==> src/rtl/uart_arb_pkg.sv <==
// Shared types and helpers for the UART transmit arbiter and its pick logic.
// The RX demux is expected to reuse these types as well.
package uart_arb_pkg;

    typedef enum logic [1:0] {
        ARB_IDLE,
        ARB_HEADER,
        ARB_DATA
    } arb_state_t;

    // Widest source index the header byte can carry (HDR_BASE low nibble is free).
    localparam int SRC_IDX_W = 4;

    function automatic logic [7:0] hdr_byte(input logic [7:0] base,
                                            input logic [SRC_IDX_W-1:0] idx);
        return base + {{(8-SRC_IDX_W){1'b0}}, idx};
    endfunction

endpackage

==> src/rtl/rr_pick.sv <==
// Combinational round-robin picker: first asserted request after 'last',
// wrapping modulo N.
module rr_pick #(
    parameter int N  = 4,
    parameter int IW = $clog2(N)
) (
    input  logic [N-1:0]  req,
    input  logic [IW-1:0] last,
    output logic [IW-1:0] winner,
    output logic          any_req
);

    logic [IW-1:0] cand;

    // Walk from the farthest offset down so the nearest requester wins last.
    always_comb begin
        winner = '0;
        cand   = '0;
        for (int off = N; off >= 1; off--) begin
            cand = IW'((int'(last) + off) % N);
            if (req[cand]) winner = cand;
        end
    end

    assign any_req = |req;

endmodule

==> src/rtl/uart_tx_arbiter.sv <==
// Round-robin packet arbiter sharing one UART TX stream between NUM_SRC
// AXI-stream sources; every packet is prefixed with a source header byte.
module uart_tx_arbiter
    import uart_arb_pkg::*;
#(
    parameter int         NUM_SRC    = 4,
    parameter int         DATA_WIDTH = 8,
    parameter logic [7:0] HDR_BASE   = 8'hA0,
    parameter int         MAX_BEATS  = 64
) (
    input  logic                          clk,
    input  logic                          rst_n,
    input  logic                          enable,
    input  logic [NUM_SRC*DATA_WIDTH-1:0] s_tdata,
    input  logic [NUM_SRC-1:0]            s_tvalid,
    input  logic [NUM_SRC-1:0]            s_tlast,
    output logic [NUM_SRC-1:0]            s_tready,
    output logic [DATA_WIDTH-1:0]         m_tdata,
    output logic                          m_tvalid,
    input  logic                          m_tready,
    output logic                          busy,
    output logic [$clog2(NUM_SRC)-1:0]    grant_id,
    output logic                          overflow_err
);

    localparam int GW = $clog2(NUM_SRC);
    localparam int BW = $clog2(MAX_BEATS + 1);

    arb_state_t                           state;
    logic [GW-1:0]                        last_grant;
    logic [BW-1:0]                        beat_cnt;
    logic [NUM_SRC-1:0][DATA_WIDTH-1:0]   src_data;
    logic [GW-1:0]                        rr_winner;
    logic                                 rr_any;
    logic                                 beat;

    assign src_data = s_tdata;

    rr_pick #(.N(NUM_SRC), .IW(GW)) u_pick (
        .req     (s_tvalid),
        .last    (last_grant),
        .winner  (rr_winner),
        .any_req (rr_any)
    );

    assign beat = (state == ARB_DATA) && s_tvalid[grant_id] && m_tready;
    assign busy = (state != ARB_IDLE);

    always_ff @(posedge clk or negedge rst_n) begin
        if (!rst_n) begin
            state        <= ARB_IDLE;
            last_grant   <= GW'(NUM_SRC - 1);
            grant_id     <= '0;
            beat_cnt     <= '0;
            overflow_err <= 1'b0;
        end else begin
            overflow_err <= 1'b0;
            case (state)
                ARB_IDLE: begin
                    if (enable && rr_any) begin
                        grant_id <= rr_winner;
                        state    <= ARB_HEADER;
                    end
                end
                ARB_HEADER: begin
                    if (m_tready) begin
                        beat_cnt <= '0;
                        state    <= ARB_DATA;
                    end
                end
                ARB_DATA: begin
                    if (beat) begin
                        beat_cnt <= beat_cnt + 1'b1;
                        if (s_tlast[grant_id]) begin
                            last_grant <= grant_id;
                            state      <= ARB_IDLE;
                        end else if (beat_cnt == BW'(MAX_BEATS - 1)) begin
                            // Runaway packet: release the path; leftovers re-arbitrate.
                            overflow_err <= 1'b1;
                            last_grant   <= grant_id;
                            state        <= ARB_IDLE;
                        end
                    end
                end
                default: state <= ARB_IDLE;
            endcase
        end
    end

    // Header is driven from registered grant_id, so it is stable under stall.
    always_comb begin
        m_tvalid = 1'b0;
        m_tdata  = '0;
        s_tready = '0;
        case (state)
            ARB_HEADER: begin
                m_tvalid = 1'b1;
                m_tdata  = DATA_WIDTH'(hdr_byte(HDR_BASE, SRC_IDX_W'(grant_id)));
            end
            ARB_DATA: begin
                m_tvalid           = s_tvalid[grant_id];
                m_tdata            = src_data[grant_id];
                s_tready[grant_id] = m_tready;
            end
            default: ;
        endcase
    end

endmodule

==> config.mk <==
export PLATFORM = asap7
export DESIGN_NAME = uart_tx_arbiter
export DESIGN_NICKNAME = d
export VERILOG_FILES = /design/src/rtl/uart_arb_pkg.sv /design/src/rtl/rr_pick.sv /design/src/rtl/uart_tx_arbiter.sv
export SDC_FILE = /design/constraint.sdc
export NUM_CORES = 1
export LEC_CHECK = 0
export BUFFER_PORTS_ARGS = -buffer_cell BUFx4_ASAP7_75t_R
export CAP_MARGIN = 20
export CORE_AREA = 1.5 1.5 9 9.2
export CORNER = BC
export CTS_CLUSTER_SIZE = 25
export DETAILED_ROUTE_END_ITERATION = 7
export DIE_AREA = 0 0 10.5 10.7
export PLACE_DENSITY = 0.61
export SETUP_SLACK_MARGIN = 40.0
export SLEW_MARGIN = 20
export SYNTH_ARGS = -nofsm -noshare
export SYNTH_HDL_FRONTEND = slang
export SYNTH_SLANG_ARGS = --single-unit
==> constraint.sdc <==
# times in ps, capacitances in fF
create_clock -name clk -period 190 [get_ports clk]
set_input_delay 38 -clock clk [delete_from_list [all_inputs] [get_ports clk]]
set_output_delay 38 -clock clk [all_outputs]
set_load 2 [all_outputs]
==> results of run 1 <==
worst paths after layout:
path,start,end,cells after the start
min in group clk,m_tready,beat_cnt[2]$_DFFE_PN0P_,2
setup / recovery,grant_id[0]$_DFFE_PN0P_,m_tdata[6],6
max in group asynchronous,rst_n,last_grant[1]$_DFFE_PN1P_,1
hold / removal,rst_n,beat_cnt[5]$_DFFE_PN0P_,1
setup reg to reg,grant_id[0]$_DFFE_PN0P_,beat_cnt[3]$_DFFE_PN0P_,9
hold reg to reg,beat_cnt[2]$_DFFE_PN0P_,beat_cnt[2]$_DFFE_PN0P_,1
worst max-delay path: stages, from the launching register on:
cell and delay [ps]:
DFFASRHQNx1 52, BUFx6f 21, AND2x2 15, AO21x1 15, OR2x2 15, OA211x2 24, BUFx4 20
metal layers:
metal,GRT usage,up-vias,share of wire
M1,-,812,-
M2,0.1203,1061,0.35
M3,0.1261,111,0.48
M4,0.01435,53,0.066
M5,0.03520,0,0.10
M6,0,0,0
M7,0,-,0
state kept, by name (all words and copies together), names as in the netlist:
register / count
beat_cnt: 7
overflow_err: 1
state: 2
last_grant: 2
grant_id: 2
metrics by stage:
stage	setup WS (ps)	TNS [ps]	power, mW
3_3_place_gp	-5.499	-35.31	1.031
2_1_floorplan	4.257	0	0.7902
4_1_cts	-41.94	-554.9	1.252
6_report	-43.52	-750.4	1.325
3_5_place_dp	-6.831	-50.46	1.034
5_1_grt	-48.21	-870.7	1.373
synth_stat cells:
master,n,area (um2)
AO21x1,24,2.100
INVx1,23,1.006
AND2x2,20,1.750
OA211x2,15,1.750
DFFASRHQNx1,14,5.307
NAND2x1,11,0.9623
OR3x1,8,0.6998
OR2x2,7,0.6124
AOI21x1,6,0.6998
BUFx2,6,0.4374
OA21x2,6,0.6124
OR4x1,5,0.5103
AND4x1,4,0.4082
AOI22x1,4,0.5832
NOR2x1,3,0.2624
OAI21x1,3,0.3499
AND3x1,2,0.1750
AO32x1,2,0.2333
OR5x1,2,0.2333
BUFx3,1,0.08748
BUFx6f,1,0.1458
OA31x2,1,0.2187
OAI22x1,1,0.1458
OR4x2,1,0.1166
TIEHIx1,1,0.04374
power by group:
group          switching (mW)  leakage, nW  internal, mW
clock network          0.0371        0.283        0.0449
logic                   0.427         19.1         0.619
registers              0.0428         1.55         0.154
total                   0.507         21.0         0.818
area by class of cell:
cell class | instances | area (um2) | share of cell area
inverters | 23 | 1.108 | 0.03369
repair buffers | 101 | 10.75 | 0.3267
multi-input cells | 126 | 13.09 | 0.3980
flip-flops and latches | 14 | 5.307 | 0.1613
tie cells | 14 | 0.6124 | 0.01862
clock buffers | 4 | 0.3937 | 0.01197
well taps | 56 | 1.633 | 0.04965
kinds of logic after synthesis:
family / Yosys count / synth area share
buffers and inverters: 31 / 0.08621
AND/OR/NAND/NOR: 63 / 0.2946
other: 1 / 0.002249
flip-flops: 14 / 0.2729
AO/OA/AOI/OAI: 62 / 0.3441
what timing repair did:
action                                  4_1_cts  5_1_grt
hold buffers                                  0        0
resized for setup                            26       13
setup buffers                                13        3
endpoints found under the setup margin       29       29
cloned                                        1        2
endpoints found under the hold margin         0        0
pin swaps                                    24       14
==> metrics.md, run 1 <==
| Metric | Value |
|---|---|
| Width of the die | 10.50 um |
| M4 WL | 38 um |
| Skew-Pair Late Insertion Delay | 31 ps |
| FILL cells | 323 |
| Vias in the first global route | 1943 |
| GP Congestion | 0.5187 |
| Count of standard-cell rows | 28 |
| Vias per Instance | 6.027 |
| Drt pass-1 iters | 4 |
| DRC | 0 |
| Mapped Cells | 171 |
| All-Layer GR Usage | 0.06085 |
| Area grow syn2layout | 69.11% |
| # setup viols final | 23 |
| Largest net degree at the start of global routing | 16 |
| Cell variety after synth | 25 |
| Final Core Density | 0.5839 |
| Final wirelength | 577 um |
| Commonest cells after routing, fill and taps aside | BUFx4, BUFx3, AO21x1 |
| Nets | 327 |
| Placed wire-length estimate | 456 um |
| Floorplan Core Area | 56.34 um2 |
| Leak pwr | 20.95 nW |
| Initial Util | 0.3452 |
| Violated checks | setup timing |
| DR iter-0 viols | 46 |
| Startpoint types | flip-flop |
| Crit end category | primary output |
| Share of post-route cells with drive strength above 1 | 0.5780 |
| Global-route wire length before repair | 885 um |
| Hold slack final | 6.738 ps |
| Path category of the worst min-delay check | in -> async |
| Post-Place Cell Area | 29.41 um2 |
| Skew final | 2.121 ps |
| Pin slew with the least headroom to its limit | 40.59 ps |
| Via count | 2037 |
| Port bufs | 60 |
| CP Data Required Time | 152 ps |
| Num ports | 61 |
| Slew Viols, Final | 0 |
| Fin area | 32.89 um2 |
| WL/cell | 1.707 um |
| CTS tree | built |
| Fin crit share | 1.229 |
| Status | finished with violations |
| Diodes inserted | 0 |
| Layout Cells excl Fill | 338 |
| Max VDD drop | 6.929 mV |
| Worst Path Arrival | 196 ps |
| Ys Warns | 1 |
| Clk buf depth | 2 |
| Die Span Y | 10.70 um |
| Clk root buf | BUFx2 |
| Die Area | 112.4 um2 |
| TritonCTS buffer count | 3 |
| Final min period | 233.5 ps |
| Critical path type | reg -> out |
| Pwr dens | 40270 mW/mm2 |
| Post-synthesis area per instance | 0.1137 um2 |
| Unrepaired setup endpoints after global routing | yes |
| Register bit total from synthesis | 14 |
| R2R Setup Slk | -38 ps |
| Worst slew margin | 0.8732 |
| Setup ws final | -43.52 ps |
| Hold Vio Cnt, Final | 0 |
| H-tree depth | 1 |
| Antenna viol nets, final | 0 |
| Wl on M2 | 201 um |
| Clock Sinks | 14 |
| Sequential share of the synthesized area | 0.2729 |
| Overflow after GRT | 0 |
| Most common cell after layout, fill and taps aside | BUFx4 |
| Mapped Area | 19.45 um2 |
| Fmax | 4282 MHz |
| CTS clk-pin slew, worst paths | 19 ps |
| Placed insts | 315 |
| Crit path max fanout | 7 |
| Wire length on M3 | 278 um |
| Max-Cap Viols | 0 |
Power figures use the tool's default switching activity.
==> run 2: changes to the inputs <==
- BUFFER_PORTS_ARGS: -buffer_cell BUFx4_ASAP7_75t_R -> -buffer_cell BUFx2_ASAP7_75t_R
==> run 2 against run 1 <==
Compared with the run above: the run still ends with setup timing unresolved; clock skew down 0.36 ps; sequential share of layout area up 1.0 points; combinational power is 5% lower.
==> metrics.md, run 2 (same netlist as run 1, synthesis figures left out) <==
| Metric | Value |
|---|---|
| Startpoint types | flip-flop (unchanged) |
| Hold_buf cts | 0 (unchanged) |
| Pin slew with the least headroom to its limit | 49.21 ps (was 40.59 ps) |
| Sequential cell area | 5.307 um2 (unchanged) |
| Skew-Pair Late Insertion Delay | 30 ps (was 31 ps) |
| Initial Util | 0.3452 (unchanged) |
| Power Internal | 750.1 uW (was 817.5 uW) |
| DRC | 0 (unchanged) |
| Nets | 331 (was 327) |
| Overflow after GRT | 0 (unchanged) |
| Skew final | 1.763 ps (was 2.121 ps) |
| WL/cell | 1.660 um (was 1.707 um) |
| Area grow syn2layout | 58.92% (was 69.11%) |
| Final wirelength | 566 um (was 577 um) |
| Width of the die | 10.50 um (unchanged) |
| Slew Viols, Final | 0 (unchanged) |
| Placement Setup Slack | -6.660 ps (was -6.831 ps) |
| H-tree depth | 1 (unchanged) |
| Critical path type | reg -> out (unchanged) |
| Leak pwr | 18.65 nW (was 20.95 nW) |
| # setup viols final | 24 (was 23) |
| TritonCTS buffer count | 3 (unchanged) |
| Vias per Instance | 6.106 (was 6.027) |
| Worst slew margin | 0.8462 (was 0.8732) |
| Floorplan Core Area | 56.34 um2 (unchanged) |
| Commonest cells after routing, fill and taps aside | BUFx2, BUFx3, AO21x1 (was BUFx4, BUFx3, AO21x1) |
| Max reg flops | 7 (unchanged) |
| Fin crit share | 1.218 (was 1.229) |
| CP Data Required Time | 152 ps (about the same) |
| Final min period | 231.4 ps (was 233.5 ps) |
| Largest net degree at the start of global routing | 16 (unchanged) |
| DR iter-0 viols | 31 (was 46) |
| Max-Cap Viols | 0 (unchanged) |
| Most flops, register | beat_cnt (unchanged) |
| Hold Vio Cnt, Final | 0 (unchanged) |
| Sw frac | 0.3970 (was 0.3829) |
| Die Area | 112.4 um2 (unchanged) |
| Port bufs | 60 (unchanged) |
| CP max stage cell | DFFASRHQNx1 (unchanged) |
| FILL cells | 321 (was 323) |
| Max VDD drop | 7.356 mV (was 6.929 mV) |
| Antenna viol nets, final | 0 (unchanged) |
| Clk pwr share | 0.044 (was 0.062) |
| Die Span Y | 10.70 um (unchanged) |
| Share of post-route cells with drive strength above 1 | 0.5754 (was 0.5780) |
| Total net switching power | 493.8 uW (was 507.2 uW) |
| CTS tree | built (unchanged) |
| Most frequent CP cell | BUFx2 |
| Sequential share of power | 0.156 (was 0.148) |
| Area of the multi-input gates | 12.95 um2 (was 13.09 um2) |
| Global-route wire length before repair | 853 um (was 885 um) |
| Clock Sinks | 14 (unchanged) |
| Most common cell after layout, fill and taps aside | BUFx2 (was BUFx4) |
| Crit path max fanout | 4 (was 7) |
| Drt pass-1 iters | 3 (was 4) |
| GP Congestion | 0.5054 (was 0.5187) |
| Worst Path Arrival | 193 ps (was 196 ps) |
| Placed wire-length estimate | 434.5 um (was 456 um) |
| Cell Chain, Critical Path | BUFx2, AND2x2, AO21x1, OR2x2, OA211x2, BUFx2 (was BUFx6f, AND2x2, AO21x1, OR2x2, OA211x2, BUFx4) |
| Path category of the worst min-delay check | in -> async (unchanged) |
| Via count | 2082 (was 2037) |
| Final total power | 1.244 mW (was 1.325 mW) |
| Count of standard-cell rows | 28 (unchanged) |
| All-Layer GR Usage | 0.05864 (was 0.06085) |
| Crit end category | primary output (unchanged) |
| Clk root buf | BUFx2 (unchanged) |
| CP peak stage delay | 54 ps (was 52 ps) |
| Clk buf depth | 2 (unchanged) |
| Violated checks | setup timing (unchanged) |
| Vias in the first global route | 1947 (was 1943) |
| Fmax | 4322 MHz (was 4282 MHz) |
| Unrepaired setup endpoints after global routing | yes (unchanged) |
| Combinational fraction of design power | 0.800 (was 0.790) |
| CTS clk-pin slew, worst paths | 17 ps (was 19 ps) |
| Setup ws final | -41.39 ps (was -43.52 ps) |
| Status | finished with violations (unchanged) |
| Pwr dens | 40240 mW/mm2 (was 40270 mW/mm2) |
| Diodes inserted | 0 (unchanged) |
| Num ports | 61 (unchanged) |
==> run 2: path summary, 6_finish.rpt <==
kind | start | endpoint | slack, ps | cells past startpoint
min | rst_n | beat_cnt[5]$_DFFE_PN0P_ | 11 | 1
max | grant_id[0]$_DFFE_PN0P_ | m_tdata[2] | -41 | 6
max reg2reg | grant_id[0]$_DFFE_PN0P_ | overflow_err$_DFF_PN0_ | -31 | 8
max in group asynchronous | rst_n | last_grant[1]$_DFFE_PN1P_ | 153 | 1
min reg2reg | beat_cnt[2]$_DFFE_PN0P_ | beat_cnt[2]$_DFFE_PN0P_ | 40 | 1
min in group clk | m_tready | beat_cnt[2]$_DFFE_PN0P_ | 19 | 2
==> run 2: metrics by stage <==
step / instances / cell area [um2] / utilization / TNS (ps) / hold slack [ps]
CTS: 331 / 29.71 / 0.5274 / -576.0 / 10.54
global placement: 313 / 27.54 / 0.4889 / -23.82 / 39.67
global route: 341 / 30.91 / 0.5487 / -779.7 / 10.51
detailed placement: 313 / 27.54 / 0.4889 / -27.51 / 39.85
floorplan: 184 / 20.43 / - / 0 / 12.21
finish: 341 / 30.91 / 0.5487 / -668.8 / 11.17
==> run 2: repair_timing <==
action / in CTS / in global routing
cloned: 2 / 0
gates resized for setup: 18 / 9
pin swaps: 19 / 13
setup buffers: 13 / 10
setup endpoints to repair: 29 / 29
==> run 2: final cells by class <==
| class | count | area share |
|---|---|---|
| multi-input cells | 125 | 0.4189 |
| inverters | 23 | 0.03538 |
| clock buffers | 3 | 0.007075 |
| repair buffers | 106 | 0.2943 |
| flip-flops and latches | 14 | 0.1717 |
| tie cells | 14 | 0.01981 |
| well taps | 56 | 0.05283 |
==> run 2: power by group through the flow <==
| stage | Combinational [mW] | Clock [mW] | Sequential, mW |
|---|---|---|---|
| 2_1_floorplan | 0.587 | 0 | 0.203 |
| 3_3_place_gp | 0.782 | 0 | 0.196 |
| 3_5_place_dp | 0.782 | 0 | 0.197 |
| 4_1_cts | 0.915 | 0.0549 | 0.197 |
| 5_1_grt | 1.03 | 0.0574 | 0.197 |
| 6_report | 0.995 | 0.0545 | 0.195 |
==> run 2: critical path: cells and delay by family (launching register included) <==
family / cells / cell delay, ps
AOI/OAI and AO/OA: 2 / 39
buffers and inverters: 2 / 39
and+or+nand+nor: 2 / 30
DFF: 1 / 54
==> run 2: metal layers <==
metal,track usage,up-vias,wire length (um),share of wire
M5,0.03482,0,62,0.11
M3,0.1202,117,275,0.49
M7,0,-,0,0
M1,-,818,-,-
M4,0.01578,47,41,0.072
M6,0,0,0,0
M2,0.1149,1100,186,0.33
==> run 3: changes to the inputs <==
- CORE_AREA: 1.5 1.5 9 9.2 -> 1.5 1.5 9.1 9.3
- DIE_AREA: 0 0 10.5 10.7 -> 0 0 10.6 10.8
- PLACE_DENSITY: 0.61 -> 0.6
- SYNTH_HIERARCHICAL: unset -> 1
- SYNTH_MINIMUM_KEEP_SIZE: unset -> 0
==> run 3 against run 2 <==
Compared with the run above: final area fell by 2.8%; final cell count shrank 2.9%; largest cell class unchanged; critical path type unchanged; the flow still finishes with violations (setup timing); register-to-register slack improved by 21 ps; via count decreased by 7.2%; global-route usage down 0.092 points.
==> metrics.md, run 3 <==
| Metric | Value |
|---|---|
| Startpoint types | flip-flop (unchanged) |
| Synth Flop Type | DFFASRHQNx1 (unchanged) |
| Overflow after GRT | 0 (unchanged) |
| Area of the multi-input gates | 12.64 um2 (was 12.95 um2) |
| Placed wire-length estimate | 424.4 um (was 434.5 um) |
| Post-synthesis area per instance | 0.1125 um2 (was 0.1137 um2) |
| Leak pwr | 19.06 nW (was 18.65 nW) |
| Path category of the worst min-delay check | in -> async (unchanged) |
| Final min period | 231.5 ps (was 231.4 ps) |
| Crit end category | primary output (unchanged) |
| Mapped Area | 19.80 um2 (was 19.45 um2) |
| Most common cell after layout, fill and taps aside | BUFx2 (unchanged) |
| Die Area | 114.5 um2 (was 112.4 um2) |
| Clk pwr share | 0.075 (was 0.044) |
| Cell variety after synth | 27 (was 25) |
| Max-Cap Viols | 0 (unchanged) |
| Vias per Instance | 5.837 (was 6.106) |
| Skew final | 2.133 ps (was 1.763 ps) |
| Die Span Y | 10.80 um (was 10.70 um) |
| Wire length on M3 | 226 um (was 275 um) |
| Commonest cells after routing, fill and taps aside | BUFx2, BUFx3, AO21x1 (unchanged) |
| Pin slew with the least headroom to its limit | 50.20 ps (was 49.21 ps) |
| Pwr dens | 37100 mW/mm2 (was 40240 mW/mm2) |
| Max VDD drop | 7.280 mV (was 7.356 mV) |
| Final wirelength | 534 um (was 566 um) |
| CP Data Required Time | 152 ps (about the same) |
| Post-synth top cells | AO21x1, INVx1, AND2x2 (unchanged) |
| Global-route wire length before repair | 852 um (was 853 um) |
| Nets | 320 (was 331) |
| Register bit total from synthesis | 14 (unchanged) |
| Sequential share of the synthesized area | 0.2680 (was 0.2729) |
| Hold Vio Cnt, Final | 0 (unchanged) |
| Clk buf depth | 2 (unchanged) |
| Mapped Cells | 176 (was 171) |
| Status | finished with violations (unchanged) |
| Hold_buf cts | 0 (unchanged) |
| Cell taking the most area after synthesis | DFFASRHQNx1 (unchanged) |
| Final total power | 1.114 mW (was 1.244 mW) |
| Async SR Flop Fraction | 1.000 (unchanged) |
| DR iter-0 viols | 22 (was 31) |
| Floorplan Core Area | 57.15 um2 (was 56.34 um2) |
| All-Layer GR Usage | 0.05771 (was 0.05864) |
| Unrepaired setup endpoints after global routing | yes (unchanged) |
| Clk root buf | BUFx2 (unchanged) |
| Count leader, synth | AO21x1 (unchanged) |
| M4 WL | 87 um (was 41 um) |
| Via count | 1932 (was 2082) |
| CTS clk-pin slew, worst paths | 20 ps (was 17 ps) |
| Wl on M2 | 207 um (was 186 um) |
| Antenna viol nets, final | 0 (unchanged) |
| Share of post-route cells with drive strength above 1 | 0.5782 (was 0.5754) |
| Ys Warns | 33 (was 1) |
| Power Internal | 674.7 uW (was 750.1 uW) |
| Width of the die | 10.60 um (was 10.50 um) |
| Area contributors post-synth | DFFASRHQNx1, AO21x1, AND2x2, OA211x2, INVx1 (unchanged) |
| Drt pass-1 iters | 2 (was 3) |
| Sw frac | 0.3945 (was 0.3970) |
| Final setup TNS | -483.8 ps (was -668.8 ps) |
| Largest net degree at the start of global routing | 18 (was 16) |
| DRC | 0 (unchanged) |
| Sequential share of power | 0.154 (was 0.156) |
| Skew-Pair Late Insertion Delay | 32 ps (was 30 ps) |
| Port bufs | 60 (unchanged) |
| Sequential cell area | 5.307 um2 (unchanged) |
| Fin crit share | 1.219 (was 1.218) |
| Hold slack final | 9.001 ps (was 11.17 ps) |
| Crit path max fanout | 11 (was 4) |
| Max reg flops | 7 (unchanged) |
| TritonCTS buffer count | 3 (unchanged) |
| Synth top area share | 0.2680 (was 0.2729) |
| Total net switching power | 439.6 uW (was 493.8 uW) |
| FILL cells | 339 (was 321) |
| Initial Util | 0.3464 (was 0.3452) |
| Fmax | 4319 MHz (was 4322 MHz) |
| Critical path type | reg -> out (unchanged) |
| Top routing layer in use | M5 (unchanged) |
| Most flops, register | beat_cnt (unchanged) |
| Combinational fraction of design power | 0.771 (was 0.800) |
| Worst slew margin | 0.8431 (was 0.8462) |
| GP Congestion | 0.5538 (was 0.5054) |
| Clock Sinks | 14 (unchanged) |
| CTS tree | built (unchanged) |
| Slew Viols, Final | 0 (unchanged) |
| H-tree depth | 1 (unchanged) |
| # setup viols final | 23 (was 24) |
| Count of standard-cell rows | 28 (unchanged) |
| Vias in the first global route | 1840 (was 1947) |
| Worst Path Arrival | 194 ps (was 193 ps) |
| Area grow syn2layout | 51.69% (was 58.92%) |
| Num ports | 61 (unchanged) |
| Setup ws final | -41.55 ps (was -41.39 ps) |
| WL/cell | 1.613 um (was 1.660 um) |
| Violated checks | setup timing (unchanged) |
| Diodes inserted | 0 (unchanged) |
==> run 3: cell types whose count changed in the layout (fill, tap and decap cells not counted), sizes merged, moves of 3 or more <==
cell,previous run,this run
NAND2,11,7
AO21,24,31
AND4,4,1
OR4,6,1
OA211,15,11
OR2,7,11
BUF,109,96
AND3,2,7
==> run 3: per-stage QoR <==
step                      setup slack (ps)  instances  utilization  area (um2)
final                               -41.55        331       0.5255       30.03
after global routing                -47.57        331       0.5255       30.03
after CTS                           -41.06        329       0.5207       29.76
after detailed placement            -8.632        312       0.4765       27.24
after global placement              -6.001        312       0.4765       27.24
after floorplan                    -0.4977        189            -       20.76
==> run 3: routing by layer <==
| layer | up-vias | track usage |
|---|---|---|
| M7 | - | 0 |
| M3 | 103 | 0.1049 |
| M1 | 786 | - |
| M2 | 1025 | 0.1182 |
| M4 | 18 | 0.04359 |
| M5 | 0 | 0.01719 |
| M6 | 0 | 0 |
==> run 3: cells by family (layout without fill, tap and decap cells) <==
kind of cell,after synthesis,count (layout),synth area share
and+or+nand+nor,59,59,0.2636
other,1,14,0.002209
buffers and inverters,35,121,0.1097
AOI/OAI and AO/OA,67,67,0.3564
DFF,14,14,0.2680
==> run 3: layout make-up <==
class | count | share of cell area
inverter | 24 | 0.03883
timing repair inverter | 1 | 0.001942
clock buffer | 4 | 0.01311
sequential | 14 | 0.1767
timing repair buffer | 92 | 0.2738
tie | 14 | 0.02039
tap | 56 | 0.05437
multi-input combinational | 126 | 0.4209
==> run 3: critical path, stage by stage, from the launching register on <==
cell and delay [ps]:
DFFASRHQNx1 51, BUFx6f 20, AND2x2 16, AO21x1 15, AND2x2 13, AO21x1 15
AO21x1 15, BUFx3 14
==> run 3: worst paths after layout <==
path | startpoint | slack [ps] | cells after the start | to
worst min-delay path | rst_n | 9 | 1 | overflow_err$_DFF_PN0_
worst max-delay path | grant_id[0]$_DFFE_PN0P_ | -42 | 7 | m_tdata[7]
worst max register to register | grant_id[0]$_DFFE_PN0P_ | -9 | 7 | beat_cnt[1]$_DFFE_PN0P_
min in group clk | m_tready | 22 | 2 | state[1]$_DFFE_PN0P_
worst min register to register | beat_cnt[6]$_DFFE_PN0P_ | 44 | 1 | overflow_err$_DFF_PN0_
max in group asynchronous | rst_n | 155 | 1 | last_grant[0]$_DFFE_PN1P_
==> run 3: timing repair <==
action                                  4_1_cts  5_1_grt
cloned                                        1        0
endpoints found under the setup margin       28       29
setup buffers                                12        2
pin swaps                                    16        1
resized for setup                            34        4
==> run 3: power by group through the flow <==
stage	registers (mW)	clock network (mW)	logic (mW)
6_report	0.172	0.0836	0.859
3_3_place_gp	0.179	0	0.707
4_1_cts	0.172	0.0850	0.842
3_5_place_dp	0.178	0	0.708
5_1_grt	0.175	0.0873	0.895
2_1_floorplan	0.178	0	0.567
